[src/rtl/operand_fetch_if.sv]
// Handshake and register-file bundle between operand_fetch and its neighbours:
// the upstream instruction source, the register file read port and the execute stage.
interface operand_fetch_if #(
    parameter int BUS_WIDTH  = 32,
    parameter int ADDR_WIDTH = 5
);
    logic                  instr_valid;
    logic                  instr_ready;
    logic [BUS_WIDTH-1:0]  instr;
    logic [BUS_WIDTH-1:0]  pc;
    logic                  flush;

    logic [ADDR_WIDTH-1:0] rs_addr;
    logic                  rs_addr_sel;
    logic                  rs_addr_valid;
    logic [ADDR_WIDTH-1:0] rd_addr;
    logic [BUS_WIDTH-1:0]  rs_data;
    logic                  rs_data_sel;
    logic                  rs_data_valid;

    logic                  op_valid;
    logic                  op_ready;
    logic [BUS_WIDTH-1:0]  op_rs1_data;
    logic [BUS_WIDTH-1:0]  op_rs2_data;
    logic [ADDR_WIDTH-1:0] op_rd_addr;
    logic [BUS_WIDTH-1:0]  op_pc;
    logic [BUS_WIDTH-1:0]  op_instr;

    // The operand fetch stage itself.
    modport master (
        input  instr_valid, instr, pc, flush,
        input  rs_data, rs_data_sel, rs_data_valid, op_ready,
        output instr_ready, rs_addr, rs_addr_sel, rs_addr_valid, rd_addr,
        output op_valid, op_rs1_data, op_rs2_data, op_rd_addr, op_pc, op_instr
    );

    // The surrounding pipeline: instruction source, register file and execute stage.
    modport slave (
        output instr_valid, instr, pc, flush,
        output rs_data, rs_data_sel, rs_data_valid, op_ready,
        input  instr_ready, rs_addr, rs_addr_sel, rs_addr_valid, rd_addr,
        input  op_valid, op_rs1_data, op_rs2_data, op_rd_addr, op_pc, op_instr
    );
endinterface

[src/rtl/operand_fetch.sv]
// RV32I decode/operand-fetch stage: reads up to two source registers through a
// single shared register-file read port and hands a complete bundle to execute.
module operand_fetch #(
    parameter int BUS_WIDTH  = 32,
    parameter int ADDR_WIDTH = 5
) (
    input  logic              clk,
    input  logic              rst,
    operand_fetch_if.master   bus
);
    typedef enum logic [2:0] {IDLE, REQ1, WAIT1, REQ2, WAIT2, OUT} state_t;

    localparam logic [6:0] OPC_OP     = 7'b0110011;
    localparam logic [6:0] OPC_STORE  = 7'b0100011;
    localparam logic [6:0] OPC_BRANCH = 7'b1100011;
    localparam logic [6:0] OPC_LUI    = 7'b0110111;
    localparam logic [6:0] OPC_AUIPC  = 7'b0010111;
    localparam logic [6:0] OPC_JAL    = 7'b1101111;

    state_t                state;
    logic [ADDR_WIDTH-1:0] rs2_q;
    logic                  need2_q;

    logic [6:0]            opcode;
    logic [ADDR_WIDTH-1:0] rs1_i, rs2_i, rd_i;
    logic                  use_rs1, use_rs2, rd_used, need1, need2, accept;

    // Decode is done on the incoming word; only what later states need is kept.
    assign opcode  = bus.instr[6:0];
    assign rs1_i   = ADDR_WIDTH'(bus.instr[19:15]);
    assign rs2_i   = ADDR_WIDTH'(bus.instr[24:20]);
    assign rd_i    = ADDR_WIDTH'(bus.instr[11:7]);
    assign use_rs2 = (opcode == OPC_OP) || (opcode == OPC_STORE) || (opcode == OPC_BRANCH);
    assign use_rs1 = !((opcode == OPC_LUI) || (opcode == OPC_AUIPC) || (opcode == OPC_JAL));
    assign rd_used = !((opcode == OPC_STORE) || (opcode == OPC_BRANCH));
    assign need1   = use_rs1 && (rs1_i != '0);
    assign need2   = use_rs2 && (rs2_i != '0);
    assign accept  = bus.instr_valid && bus.instr_ready;

    always_ff @(posedge clk) begin
        // NOTE: every register here, including the wide operand/bundle registers,
        // has an explicit reset so the outputs are fully defined after rst.
        if (rst) begin
            state             <= IDLE;
            rs2_q             <= '0;
            need2_q           <= 1'b0;
            bus.instr_ready   <= 1'b0;
            bus.rs_addr       <= '0;
            bus.rs_addr_sel   <= 1'b0;
            bus.rs_addr_valid <= 1'b0;
            bus.rd_addr       <= '0;
            bus.op_valid      <= 1'b0;
            bus.op_rs1_data   <= '0;
            bus.op_rs2_data   <= '0;
            bus.op_rd_addr    <= '0;
            bus.op_pc         <= '0;
            bus.op_instr      <= '0;
        end else if (bus.flush) begin
            // Kill wins over accept and response capture; nothing is requested.
            state             <= IDLE;
            bus.instr_ready   <= 1'b1;
            bus.rs_addr_valid <= 1'b0;
            bus.op_valid      <= 1'b0;
            bus.rd_addr       <= '0;
        end else begin
            // NOTE: non-blocking assignments throughout, so every branch sees the
            // register values from before this edge regardless of statement order.
            case (state)
                IDLE: begin
                    bus.instr_ready <= 1'b1;
                    if (accept) begin
                        bus.instr_ready <= 1'b0;
                        bus.op_pc       <= bus.pc;
                        bus.op_instr    <= bus.instr;
                        bus.op_rs1_data <= '0;
                        bus.op_rs2_data <= '0;
                        bus.rd_addr     <= rd_used ? rd_i : '0;
                        bus.op_rd_addr  <= rd_used ? rd_i : '0;
                        rs2_q           <= rs2_i;
                        need2_q         <= need2;
                        if (need1) begin
                            state             <= REQ1;
                            bus.rs_addr_valid <= 1'b1;
                            bus.rs_addr       <= rs1_i;
                            bus.rs_addr_sel   <= 1'b0;
                        end else if (need2) begin
                            state             <= REQ2;
                            bus.rs_addr_valid <= 1'b1;
                            bus.rs_addr       <= rs2_i;
                            bus.rs_addr_sel   <= 1'b1;
                        end else begin
                            state        <= OUT;
                            bus.op_valid <= 1'b1;
                        end
                    end
                end
                REQ1: begin
                    bus.rs_addr_valid <= 1'b0;
                    state             <= WAIT1;
                end
                WAIT1: begin
                    // A response tagged for rs2 cannot belong to this request.
                    if (bus.rs_data_valid && !bus.rs_data_sel) begin
                        bus.op_rs1_data <= bus.rs_data;
                        if (need2_q) begin
                            state             <= REQ2;
                            bus.rs_addr_valid <= 1'b1;
                            bus.rs_addr       <= rs2_q;
                            bus.rs_addr_sel   <= 1'b1;
                        end else begin
                            state        <= OUT;
                            bus.op_valid <= 1'b1;
                        end
                    end
                end
                REQ2: begin
                    bus.rs_addr_valid <= 1'b0;
                    state             <= WAIT2;
                end
                WAIT2: begin
                    if (bus.rs_data_valid && bus.rs_data_sel) begin
                        bus.op_rs2_data <= bus.rs_data;
                        state           <= OUT;
                        bus.op_valid    <= 1'b1;
                    end
                end
                OUT: begin
                    if (bus.op_ready) begin
                        state           <= IDLE;
                        bus.op_valid    <= 1'b0;
                        bus.instr_ready <= 1'b1;
                        bus.rd_addr     <= '0;
                    end
                end
                default: state <= IDLE;
            endcase
        end
    end
endmodule

[src/flat_wrapper.sv]
// flat-port wrapper written by rule: the top's interface ports become plain ports
module operand_fetch_flat 
#(
    parameter int BUS_WIDTH  = 32,
    parameter int ADDR_WIDTH = 5
)
  (clk, rst, bus_instr_valid, bus_instr, bus_pc, bus_flush, bus_rs_data, bus_rs_data_sel, bus_rs_data_valid, bus_op_ready, bus_instr_ready, bus_rs_addr, bus_rs_addr_sel, bus_rs_addr_valid, bus_rd_addr, bus_op_valid, bus_op_rs1_data, bus_op_rs2_data, bus_op_rd_addr, bus_op_pc, bus_op_instr);
  operand_fetch_if #(.BUS_WIDTH(BUS_WIDTH), .ADDR_WIDTH(ADDR_WIDTH)) bus_i ();
  input  logic clk;
  input  logic rst;
  input wire logic [$bits(bus_i.instr_valid)-1:0] bus_instr_valid;
  input wire logic [$bits(bus_i.instr)-1:0] bus_instr;
  input wire logic [$bits(bus_i.pc)-1:0] bus_pc;
  input wire logic [$bits(bus_i.flush)-1:0] bus_flush;
  input wire logic [$bits(bus_i.rs_data)-1:0] bus_rs_data;
  input wire logic [$bits(bus_i.rs_data_sel)-1:0] bus_rs_data_sel;
  input wire logic [$bits(bus_i.rs_data_valid)-1:0] bus_rs_data_valid;
  input wire logic [$bits(bus_i.op_ready)-1:0] bus_op_ready;
  output wire logic [$bits(bus_i.instr_ready)-1:0] bus_instr_ready;
  output wire logic [$bits(bus_i.rs_addr)-1:0] bus_rs_addr;
  output wire logic [$bits(bus_i.rs_addr_sel)-1:0] bus_rs_addr_sel;
  output wire logic [$bits(bus_i.rs_addr_valid)-1:0] bus_rs_addr_valid;
  output wire logic [$bits(bus_i.rd_addr)-1:0] bus_rd_addr;
  output wire logic [$bits(bus_i.op_valid)-1:0] bus_op_valid;
  output wire logic [$bits(bus_i.op_rs1_data)-1:0] bus_op_rs1_data;
  output wire logic [$bits(bus_i.op_rs2_data)-1:0] bus_op_rs2_data;
  output wire logic [$bits(bus_i.op_rd_addr)-1:0] bus_op_rd_addr;
  output wire logic [$bits(bus_i.op_pc)-1:0] bus_op_pc;
  output wire logic [$bits(bus_i.op_instr)-1:0] bus_op_instr;
  assign bus_i.instr_valid = bus_instr_valid;
  assign bus_i.instr = bus_instr;
  assign bus_i.pc = bus_pc;
  assign bus_i.flush = bus_flush;
  assign bus_i.rs_data = bus_rs_data;
  assign bus_i.rs_data_sel = bus_rs_data_sel;
  assign bus_i.rs_data_valid = bus_rs_data_valid;
  assign bus_i.op_ready = bus_op_ready;
  assign bus_instr_ready = bus_i.instr_ready;
  assign bus_rs_addr = bus_i.rs_addr;
  assign bus_rs_addr_sel = bus_i.rs_addr_sel;
  assign bus_rs_addr_valid = bus_i.rs_addr_valid;
  assign bus_rd_addr = bus_i.rd_addr;
  assign bus_op_valid = bus_i.op_valid;
  assign bus_op_rs1_data = bus_i.op_rs1_data;
  assign bus_op_rs2_data = bus_i.op_rs2_data;
  assign bus_op_rd_addr = bus_i.op_rd_addr;
  assign bus_op_pc = bus_i.op_pc;
  assign bus_op_instr = bus_i.op_instr;
  operand_fetch #(.BUS_WIDTH(BUS_WIDTH), .ADDR_WIDTH(ADDR_WIDTH)) u_core (.clk(clk), .rst(rst), .bus(bus_i));
endmodule
[config.mk]
export PLATFORM = ihp-sg13g2
export DESIGN_NAME = operand_fetch_flat
export DESIGN_NICKNAME = d
export VERILOG_FILES = /design/src/rtl/operand_fetch_if.sv /design/src/rtl/operand_fetch.sv /design/src/flat_wrapper.sv
export SDC_FILE = /design/constraint.sdc
export NUM_CORES = 1
export LEC_CHECK = 0
export BUFFER_PORTS_ARGS = -buffer_cell sg13g2_buf_2
export CAP_MARGIN = 20
export CORE_MARGIN = 20
export CORE_UTILIZATION = 52
export DETAILED_ROUTE_END_ITERATION = 16
export MAX_ROUTING_LAYER = Metal4
export PLACE_DENSITY = 0.78
export SLEW_MARGIN = 20
export SYNTH_ARGS = -nofsm -noshare
export SYNTH_HDL_FRONTEND = slang
export SYNTH_SLANG_ARGS = --single-unit
[constraint.sdc]
create_clock -name clk -period 1.6 [get_ports clk]
set_clock_uncertainty 0.05 [all_clocks]
set_input_delay 0.24 -clock clk [delete_from_list [all_inputs] [get_ports clk]]
set_output_delay 0.24 -clock clk [all_outputs]
set_load 0.01 [all_outputs]
==> impl_results.md, run 1 <==
- Outcome: finished, violations left
- Failing checks: fanout limit
- Compound-cell area share of the yosys netlist: 13.1%
- Fraction of layout instances using a drive strength above 1: around a third
- Peak Freq: about 670 MHz
- Gpl congestion: 0.772
- Detailed Route WL: around 35000 µm
- Clk root buf: buf_8
- Iteration-0 DRC Markers: ~380
- CTS sink cnt: about 150
- Clock Tree Buf Depth: 3
- Htree depth: 5
- Core Region: roughly 24000 µm²
- Die Y: slightly below 200 µm
- Placed cells: between 1000 and 1500
- Count of input and output buffers: ~250
- Leak pwr: between 400 and 500 nW
- Post-synth cell types: 33
- Total global-route track usage: ~16%
- Syn_area_per_cell: 17.6 µm²
- Xor/xnor share of the synthesized area: 0%
- Detail Placement HPWL: 25300 µm
- Max IR drop VDD: 11.1 mV
- Worst-path clk slew: about 0.030 ns
- Post-synth top area share: between 50% and 60%
- Area grow syn2layout: 48.2%
- Synth warnings: 1
- Path depth of the worst reg2reg path: 8
- Flops & latches, synth: 151
- Cells after synthesis: around 740
- Critical path cell sequence: nor2_1, and2_1, nand2_1, and3_1, buf_2, buf_8, nand3_1, a21oi_1
- Min Tclk post-route: between 1.5 and 2 ns
- Most frequently used flop master after synthesis: dfrbpq_1
- Final period util: a little over nine tenths
- Pin count of the biggest net entering global routing: 17
- Biggest area consumer among synthesized cells: dfrbpq_1
- Tightest Pin Transition: about 0.53 ns
- Drt wl/cell: 27.1 µm
- Area share of and/or/nand/nor cells after synthesis: between 20 and 25%
- Total power: ~10 mW
- Worst Setup Slack, final: 0.0980 ns
- Hold endpoint: u_core.bus.op_instr[4]
- Commonest cells in the netlist: nand2_1, dfrbpq_1, a21oi_1
- R2R Path Start: u_core.state[0]
- Hold Path Class: input pin to flip-flop
- TritonCTS clock tree: built
- Largest family of logic cells by synthesized area: simple AND/OR/NAND/NOR gates
- CP Class: flip-flop to flip-flop
- Post-route antenna net violation count: 0
- Min-Delay Path Depth: 3
- Worst path required time: roughly 1.8 ns
- Final setup viols: 0
- IO Count: 250
- Min-delay src: bus_instr[4]
- Seq/Total Area, Yosys: a little under three fifths
- Filler instances: 930
- DRC: 0
- Slack of the worst reg-to-reg path: between 0.09 and 0.1 ns
- Crit start category: flip-flop
- Unrepaired setup endpoints after global routing: false
- Worst Setup End Kind: flip-flop
- Non-Filler Instances: approximately 1300
- First-pass GRT wire length: 52700 µm
- Max stage delay on crit path: between 0.2 and 0.25 ns
- Starting Density: between 50% and 60%
- Final Util: around 80%
- WP data arrival: around 1.7 ns
- Final Hold Viols: 0
- Detailed-route via count: 6995
- Worst-Skew Late Latency: roughly 0.37 ns
- Slew margin rel.: about four fifths
- Most frequent cell after synthesis: nand2_1
- Vias per inst: 5.36
- DR pass1 iterations: 5
- FF-to-FF End: u_core.bus.op_rs1_data[16]
- Pins over their fanout limit: 1
- Grt total ovfl: 0
- # rows: 41
- Crit Path Max Fanout: 8
- Critical-path top delay cell: dfrbpq_1
- Synth top area cells: dfrbpq_1, nand2_1, a21oi_1
- PD cells: roughly 540 nW/µm²
- CTS buffer count: roughly 50
- Pins over their slew limit: 0
- Die W: between 150 and 200 µm
- Vias in the first global route: ~7300
- Ant. Diodes: 0
- Die ar.: between 30000 and 40000 µm²
- Layout net count: 1400
- Tapcells: 0
- Post-Syn Area: between 10000 and 15000 µm²
- Initial antenna violation count: 0
- Max-cap viol count: 0
- Post-synthesis mux area share: 0.139%
- Pre-CTS WS: -0.00688 ns
final cells by class:
cell class	instances	area [µm²]	share of cell area [%]
sequential	151	7400	38.4
multi-input combinational	520	4860	25.2
timing repair buffer	422	4370	22.7
clock buffer	49	1500	7.80
tie	151	1100	5.68
clock inverter	9	49.0	0.254
inverter	2	10.9	0.0564
per-layer routing:
layer	wire length, µm	share of wire (%)	track usage, %	vias to the layer above
Metal3	15700	44	18.3	173
Metal5	0	0	-	-
Metal1	-	-	-	3589
Metal4	1040	3.0	0.0342	0
Metal2	18600	53	30.3	3233
power breakdown:
group / switching, mW / internal, mW
Sequential: 0.0336 / 5.23
Combinational: 0.393 / 0.336
Clock: 1.34 / 2.98
critical path, delay by kind of cell (launching register included):
kind | cells | cell delay (ns)
AND/OR/NAND/NOR | 5 | 0.67
AO/OA/AOI/OAI | 1 | 0.14
buffers and inverters | 2 | 0.26
flip-flops | 1 | 0.24
through the flow:
| stage | setup TNS (ns) | hold slack, ns | area [µm²] |
|---|---|---|---|
| after floorplan | 0 | 0.248 | 14100 |
| after global placement | 0 | 0.230 | 16400 |
| after detailed placement | -0.0144 | 0.233 | 16400 |
| after CTS | 0 | 0.00121 | 19200 |
| after global routing | 0 | 0.000869 | 19300 |
| final | 0 | 0.0125 | 19300 |
state kept, by name, indices dropped and copies added, names as in the netlist:
signal and flops:
u_core.bus.op_rs1_data 32, u_core.bus.rd_addr 5, u_core.bus.instr_ready 1, u_core.state 3, u_core.bus.op_rs2_data 32, u_core.bus.rs_addr_valid 1
u_core.bus.op_pc 32, u_core.bus.op_rd_addr 5, u_core.rs2_q 4, u_core.bus.op_instr 28, u_core.need2_q 1, u_core.bus.rs_addr_sel 1
u_core.bus.rs_addr 5, u_core.bus.op_valid 1
layout by cell type, fill, tap and decap left out, types with 4 or more instances in the layout:
master	netlist	layout
buf_2	34	269
nand2_1	159	158
dfrbpq_1	151	151
tiehi	1	151
a21oi_1	89	89
nand3_1	80	80
dlygate4sd3_1	0	78
buf_1	19	66
nand2_2	50	51
a21oi_2	46	46
buf_8	2	38
nor2_1	25	25
buf_16	4	16
a22oi_1	13	13
inv_1	2	11
nor3_1	10	10
nand2b_1	9	8
and4_1	6	6
o21ai_1	5	5
and3_1	4	4
and2_1	4	4
buf_4	5	4
cell families (layout without fill, tap and decap cells):
kind of cell / Yosys count / count (layout)
muxes: 1 / 1
AOI/OAI and AO/OA: 156 / 156
other: 1 / 151
DFF: 151 / 151
buffers and inverters: 66 / 482
and+or+nand+nor: 363 / 363
worst max-delay path by stage:
stage / startpoint / end / slack, ns / cells past startpoint
global route: u_core.state[0] / u_core.bus.op_pc[1] / 0.006 / 9
global placement: bus_instr_valid / u_core.bus.op_rs2_data[26] / 0.12 / 7
floorplan: u_core.state[0] / u_core.bus.op_instr[12] / 0.40 / 9
finish: u_core.state[0] / u_core.bus.op_rs1_data[16] / 0.1 / 8
detailed placement: u_core.state[0] / u_core.bus.op_pc[10] / -0.007 / 9
CTS: u_core.state[0] / u_core.bus.op_pc[10] / 0.05 / 9
what timing repair did:
action,4_1_cts,5_1_grt
cloned,0,0
setup buffers,0,1
endpoints found under the hold margin,81,1
gates resized for setup,1,5
hold buffers,77,1
setup endpoints to repair,8,44
Power figures use the tool's default switching activity.
==> run 2: changes to the inputs <==
--- a/config.mk
+++ b/config.mk
@@ -8,10 +8,10 @@
 export BUFFER_PORTS_ARGS = -buffer_cell sg13g2_buf_2
 export CAP_MARGIN = 20
 export CORE_MARGIN = 20
-export CORE_UTILIZATION = 52
+export CORE_UTILIZATION = 50
 export DETAILED_ROUTE_END_ITERATION = 16
 export MAX_ROUTING_LAYER = Metal4
-export PLACE_DENSITY = 0.78
+export PLACE_DENSITY = 0.75
 export SLEW_MARGIN = 20
 export SYNTH_ARGS = -nofsm -noshare
 export SYNTH_HDL_FRONTEND = slang
==> impl_results.md, run 2 (same netlist as run 1, synthesis figures left out) <==
- Tapcells: 0 (unchanged)
- Most common cell after layout, fill and taps aside: buf_2 (unchanged)
- Htree depth: 5 (unchanged)
- Layout net count: 1419 (was 1400)
- Hold_ws: 0.0179 ns (was 0.0125 ns)
- Worst Setup End Kind: flip-flop (unchanged)
- Die W: 201 µm (was 198 µm)
- Drt wl/cell: 27.3 µm (was 27.1 µm)
- PD cells: 530 nW/µm² (was 535 nW/µm²)
- CTS sink cnt: 151 (unchanged)
- Detail Placement HPWL: 26200 µm (was 25300 µm)
- Non-Filler Instances: 1323 (was 1304)
- Die ar.: 40500 µm² (was 39300 µm²)
- # rows: 41 (unchanged)
- Vias in the first global route: 7466 (was 7338)
- Core Region: 24900 µm² (was 24500 µm²)
- Iteration-0 DRC Markers: 460 (was 377)
- Clock Tree Buf Depth: 3 (unchanged)
- Final setup viols: 0 (unchanged)
- Max IR drop VDD: 5.89 mV (was 11.1 mV)
- Pin count of the biggest net entering global routing: 17 (unchanged)
- Die Y: 201 µm (was 198 µm)
- Tightest Pin Transition: 0.306 ns (was 0.531 ns)
- Fraction of layout instances using a drive strength above 1: 32.1% (was 32.9%)
- Crit start category: input pin (was flip-flop)
- Peak Freq: 661 MHz (was 666 MHz)
- Max stage delay on crit path: 0.36 ns (was 0.24 ns)
- DR pass1 iterations: 5 (unchanged)
- Failing checks: fanout limit (unchanged)
- First-pass GRT wire length: 53600 µm (was 52700 µm)
- Detailed Route WL: 36100 µm (was 35300 µm)
- Path depth of the worst reg2reg path: 8 (unchanged)
- Starting Density: 52.2% (was 53.2%)
- Final period util: 94.6% (was 93.9%)
- TritonCTS clock tree: built (unchanged)
- Clk root buf: buf_8 (unchanged)
- Total global-route track usage: 16.2% (was 16.4%)
- Placed cells: 1177 (was 1167)
- Final Util: 78.3% (was 78.8%)
- Gpl congestion: 0.747 (was 0.772)
- Count of input and output buffers: 249 (unchanged)
- Slack of the worst reg-to-reg path: 0.10 ns (was 0.1 ns)
- Vias per inst: 5.45 (was 5.36)
- Most used cell, CP: buf_1
- Unrepaired setup endpoints after global routing: false (unchanged)
- Fin Setup TNS: 0 ns (unchanged)
- Detailed-route via count: 7215 (was 6995)
- WP data arrival: 1.71 ns (was 1.68 ns)
- Worst-path clk slew: 0.03 ns (about the same)
- Grt total ovfl: 0 (unchanged)
- IO Count: 250 (unchanged)
- Hold Path Class: input pin to flip-flop (unchanged)
- Critical-path top delay cell: dlygate4sd3_1 (was dfrbpq_1)
- Post-route antenna net violation count: 0 (unchanged)
- # Post-CTS Setup Buffers: 0 (unchanged)
- Crit Path Max Fanout: 6 (was 8)
- Final Hold Viols: 0 (unchanged)
- Area grow syn2layout: 49.9% (was 48.2%)
- Pins over their slew limit: 0 (unchanged)
- Commonest cells after routing, fill and taps aside: buf_2, nand2_1, dfrbpq_1, tiehi, a21oi_1 (unchanged)
- Max-cap viol count: 0 (unchanged)
- Pins over their fanout limit: 1 (unchanged)
- Filler instances: 992 (was 930)
- CP Class: input pin to flip-flop (was flip-flop to flip-flop)
- Worst Setup Slack, final: 0.0864 ns (was 0.0980 ns)
- Pre-CTS WS: 0.0954 ns (was -0.00688 ns)
- Critical path cell sequence: dlygate4sd3_1, buf_2, nor2b_1, a22oi_1, o21ai_1, buf_1, buf_1, nand3_1, and4_1, nor3_1 (was nor2_1, and2_1, nand2_1, and3_1, buf_2, buf_8, nand3_1, a21oi_1)
- Min-Delay Path Depth: 3 (unchanged)
- Min Tclk post-route: 1.51 ns (was 1.50 ns)
- Worst-Skew Late Latency: 0.37 ns (about the same)
- Outcome: finished, violations left (unchanged)
- Leak pwr: 504 nW (was 492 nW)
- Top flop regs: u_core.bus.op_pc (32), u_core.bus.op_rs1_data (32), u_core.bus.op_rs2_data (32) (unchanged)
- Slew margin rel.: 87.8% (was 78.8%)
- Worst path required time: 1.79 ns (was 1.78 ns)
- Initial antenna violation count: 0 (unchanged)
- DRC: 0 (unchanged)
- Ant. Diodes: 0 (unchanged)
- CTS buffer count: 49 (unchanged)
-- run 2: changes by cell type in the layout (fill, tap and decap cells not counted) --
cell | before | now
nor2_1 | 25 | 24
buf_1 | 66 | 78
nand2b_1 | 8 | 9
nand2_2 | 51 | 50
nor2_2 | 2 | 3
buf_2 | 269 | 266
dlygate4sd3_1 | 78 | 88
nand2b_2 | 1 | 0
nand2_1 | 158 | 159
-- run 2: metrics by stage --
stage / area, µm² / power, mW
after floorplan: 14100 / 5.63
after global placement: 16500 / 5.89
after detailed placement: 16500 / 5.90
after CTS: 19500 / 10.3
after global routing: 19500 / 10.6
final: 19500 / 10.3
-- run 2: cell type report --
| class | instances | area [µm²] | area share (%) |
|---|---|---|---|
| Sequential cell | 151 | 7400 | 37.9 |
| Multi-Input combinational cell | 520 | 4860 | 24.9 |
| Timing Repair Buffer | 441 | 4590 | 23.5 |
| Clock buffer | 49 | 1500 | 7.71 |
| Tie cell | 151 | 1100 | 5.62 |
| Clock inverter | 9 | 49.0 | 0.251 |
| Inverter | 2 | 10.9 | 0.0558 |
-- run 2: layer usage --
metal   global-route usage, %  vias up  wire length (µm)
Metal4                  0.121        0              1150
Metal3                   17.8      196             15800
Metal1                      -     3627                 -
Metal2                   30.2     3392             19100
Metal5                      -        -                 0
-- run 2: final timing paths --
path                              start                          to
min                       bus_instr[21]             u_core.rs2_q[1]
min reg2reg  u_core.bus.op_rs1_data[30]  u_core.bus.op_rs1_data[30]
max                        bus_instr[5]       u_core.bus.rs_addr[3]
max reg2reg             u_core.state[0]        u_core.bus.op_pc[24]
-- run 2: timing repair --
| item | 4_1_cts | 5_1_grt |
|---|---|---|
| hold buffers | 87 | 1 |
| gates resized for setup | 0 | 7 |
| setup endpoints to repair | 0 | 33 |
| hold endpoints to repair | 99 | 1 |
-- run 2: power breakdown --
part	switching, mW	total, mW	internal [mW]
Sequential	0.0347	5.27	5.23
Clock	1.35	4.33	2.98
Combinational	0.396	0.748	0.351
-- run 2: critical path, delay by kind of cell --
family | cells | cell delay, ns
buffers and inverters | 4 | 0.78
AND/OR/NAND/NOR | 4 | 0.43
AO/OA/AOI/OAI | 2 | 0.25
==> run 3: changes to the inputs <==
--- a/config.mk
+++ b/config.mk
@@ -9,6 +9,7 @@
 export CAP_MARGIN = 20
 export CORE_MARGIN = 20
 export CORE_UTILIZATION = 50
+export CTS_BUF_LIST = sg13g2_buf_4 sg13g2_buf_8
 export DETAILED_ROUTE_END_ITERATION = 16
 export MAX_ROUTING_LAYER = Metal4
 export PLACE_DENSITY = 0.75
==> impl_results.md, run 3 (same netlist as run 1, synthesis figures left out) <==
- Detail Placement HPWL: 26200 µm (unchanged)
- Ant. Diodes: 0 (unchanged)
- CTS sink cnt: 151 (unchanged)
- Min-Delay Path Depth: 3 (unchanged)
- Die Y: 201 µm (unchanged)
- Vias per inst: 5.25 (was 5.45)
- CTS buffer count: 49 (unchanged)
- Slew margin rel.: 87.6% (was 87.8%)
- Commonest cells after routing, fill and taps aside: buf_2, nand2_1, dfrbpq_1, tiehi, a21oi_1 (unchanged)
- Worst path required time: 1.72 ns (was 1.79 ns)
- Clock Tree Buf Depth: 3 (unchanged)
- Fraction of layout instances using a drive strength above 1: 34.4% (was 32.1%)
- Top cell family by delay on the critical path: simple AND/OR/NAND/NOR gates (was buffers and inverters)
- Total global-route track usage: 14.5% (was 16.2%)
- Final setup viols: 0 (unchanged)
- DR pass1 iterations: 4 (was 5)
- Hold Path Class: input pin to flip-flop (unchanged)
- Outcome: finished, violations left (unchanged)
- Slack of the worst reg-to-reg path: 0.12 ns (was 0.10 ns)
- Max IR drop VDD: 6.94 mV (was 5.89 mV)
- Crit start category: flip-flop (was input pin)
- Post-route antenna net violation count: 0 (unchanged)
- Core Region: 24900 µm² (unchanged)
- Clk root buf: buf_8 (unchanged)
- FF-to-FF End: u_core.bus.op_rs1_data[29] (was u_core.bus.op_pc[24])
- Pins over their fanout limit: 1 (unchanged)
- Starting Density: 52.2% (unchanged)
- Critical path cell sequence: or3_2, nand2b_1, buf_1, and3_1, buf_1, nand3_1, a21oi_1 (was dlygate4sd3_1, buf_2, nor2b_1, a22oi_1, o21ai_1, buf_1, buf_1, nand3_1, and4_1, nor3_1)
- IO Count: 250 (unchanged)
- Path depth of the worst reg2reg path: 7 (was 8)
- PD cells: 525 nW/µm² (was 530 nW/µm²)
- R2R Path Start: u_core.state[0] (unchanged)
- Worst-path clk slew: 0.03 ns (about the same)
- Vias in the first global route: 6909 (was 7466)
- Final Hold Viols: 0 (unchanged)
- First-pass GRT wire length: 47700 µm (was 53600 µm)
- Detailed-route via count: 6481 (was 7215)
- Max stage delay on crit path: 0.24 ns (was 0.36 ns)
- Drt wl/cell: 26.0 µm (was 27.3 µm)
- TritonCTS clock tree: built (unchanged)
- # hold bufs at CTS: 0 (was 87)
- Failing checks: fanout limit (unchanged)
- Peak Freq: 676 MHz (was 661 MHz)
- Worst Setup End Kind: flip-flop (unchanged)
- Critical-path top delay cell: dfrbpq_1 (was dlygate4sd3_1)
- Pins over their slew limit: 0 (unchanged)
- Final period util: 92.4% (was 94.6%)
- Pin count of the biggest net entering global routing: 17 (unchanged)
- Gpl congestion: 0.747 (unchanged)
- Htree depth: 5 (unchanged)
- Die ar.: 40500 µm² (unchanged)
- Max-cap viol count: 0 (unchanged)
- Hold endpoint: u_core.bus.op_pc[19] (was u_core.rs2_q[1])
- Unrepaired setup endpoints after global routing: false (unchanged)
- # Post-CTS Setup Buffers: 0 (unchanged)
- Top flop regs: u_core.bus.op_pc (32), u_core.bus.op_rs1_data (32), u_core.bus.op_rs2_data (32) (unchanged)
- Min-delay src: bus_pc[19] (was bus_instr[21])
- Leak pwr: 551 nW (was 504 nW)
- CP Class: flip-flop to flip-flop (was input pin to flip-flop)
- Tapcells: 0 (unchanged)
- Crit Path Max Fanout: 8 (was 6)
- Post_cts resized: 0 (unchanged)
- Buf+Inv Stages, Crit Path: 2 (was 4)
- Worst-Skew Late Latency: 0.30 ns (was 0.37 ns)
- Detailed Route WL: 32100 µm (was 36100 µm)
- Layout net count: 1331 (was 1419)
- Area grow syn2layout: 36.1% (was 49.9%)
- Tightest Pin Transition: 0.311 ns (was 0.306 ns)
- Grt total ovfl: 0 (unchanged)
- DRC: 0 (unchanged)
- Most used cell, CP: buf_1 (unchanged)
- Min Tclk post-route: 1.48 ns (was 1.51 ns)
- # rows: 41 (unchanged)
- Hold_ws: 0.0494 ns (was 0.0179 ns)
- Die W: 201 µm (unchanged)
- Most common cell after layout, fill and taps aside: buf_2 (unchanged)
- Count of input and output buffers: 249 (unchanged)
- Initial antenna violation count: 0 (unchanged)
- WP data arrival: 1.60 ns (was 1.71 ns)
- Iteration-0 DRC Markers: 254 (was 460)
- Fin Setup TNS: 0 ns (unchanged)
-- run 3: how the worst max path moves through the flow --
stage                                from                          to  cells after the start
after floorplan           u_core.state[0]     u_core.bus.op_instr[12]                      9
after global placement    u_core.state[0]         u_core.bus.op_pc[4]                      8
after detailed placement  u_core.state[2]  u_core.bus.op_rs2_data[12]                      6
after CTS                 u_core.state[0]         u_core.bus.op_pc[9]                      8
after global routing      u_core.state[0]  u_core.bus.op_rs1_data[29]                      8
final                     u_core.state[0]  u_core.bus.op_rs1_data[29]                      7
-- run 3: where the power goes --
group          internal [mW]  total [mW]  switching [mW]
Sequential              5.23        5.27          0.0331
Clock                   2.25        3.45            1.19
Combinational          0.236       0.595           0.359
-- run 3: worst register-to-register path: cells and delay by family (launching register included) --
family                 cells  stage delay, ns
and+or+nand+nor            4            0.62
buffers and inverters      2            0.33
DFF                        1            0.24
AOI/OAI and AO/OA          1            0.11
-- run 3: final cells by class --
cell class	count	area, µm²
fillers	1221	7200
inverters	2	10.9
tie cells	151	1100
flip-flops and latches	151	7400
clock buffers	49	1160
multi-input cells	520	4860
repair buffers	353	3160
clock inverters	9	49.0
-- run 3: per-stage QoR --
step                cells  area (µm²)  setup WS, ns  power, mW  utilization [%]
floorplan             888       14100         0.405       5.63                -
global placement     1177       16500         0.130       5.89             66.2
detailed placement   1177       16500        0.0954       5.90             66.2
CTS                  1235       17700        0.0821       9.33             71.1
global route         1235       17700      0.000982       9.58             71.1
finish               1235       17700         0.121       9.31             71.1
-- run 3: routing by layer --
metal | global-route usage, % | routed length, µm | up-vias
Metal1 | - | - | 3455
Metal2 | 25.5 | 16800 | 2923
Metal3 | 17.2 | 14800 | 103
Metal4 | 0 | 516 | 0
Metal5 | - | 0 | -
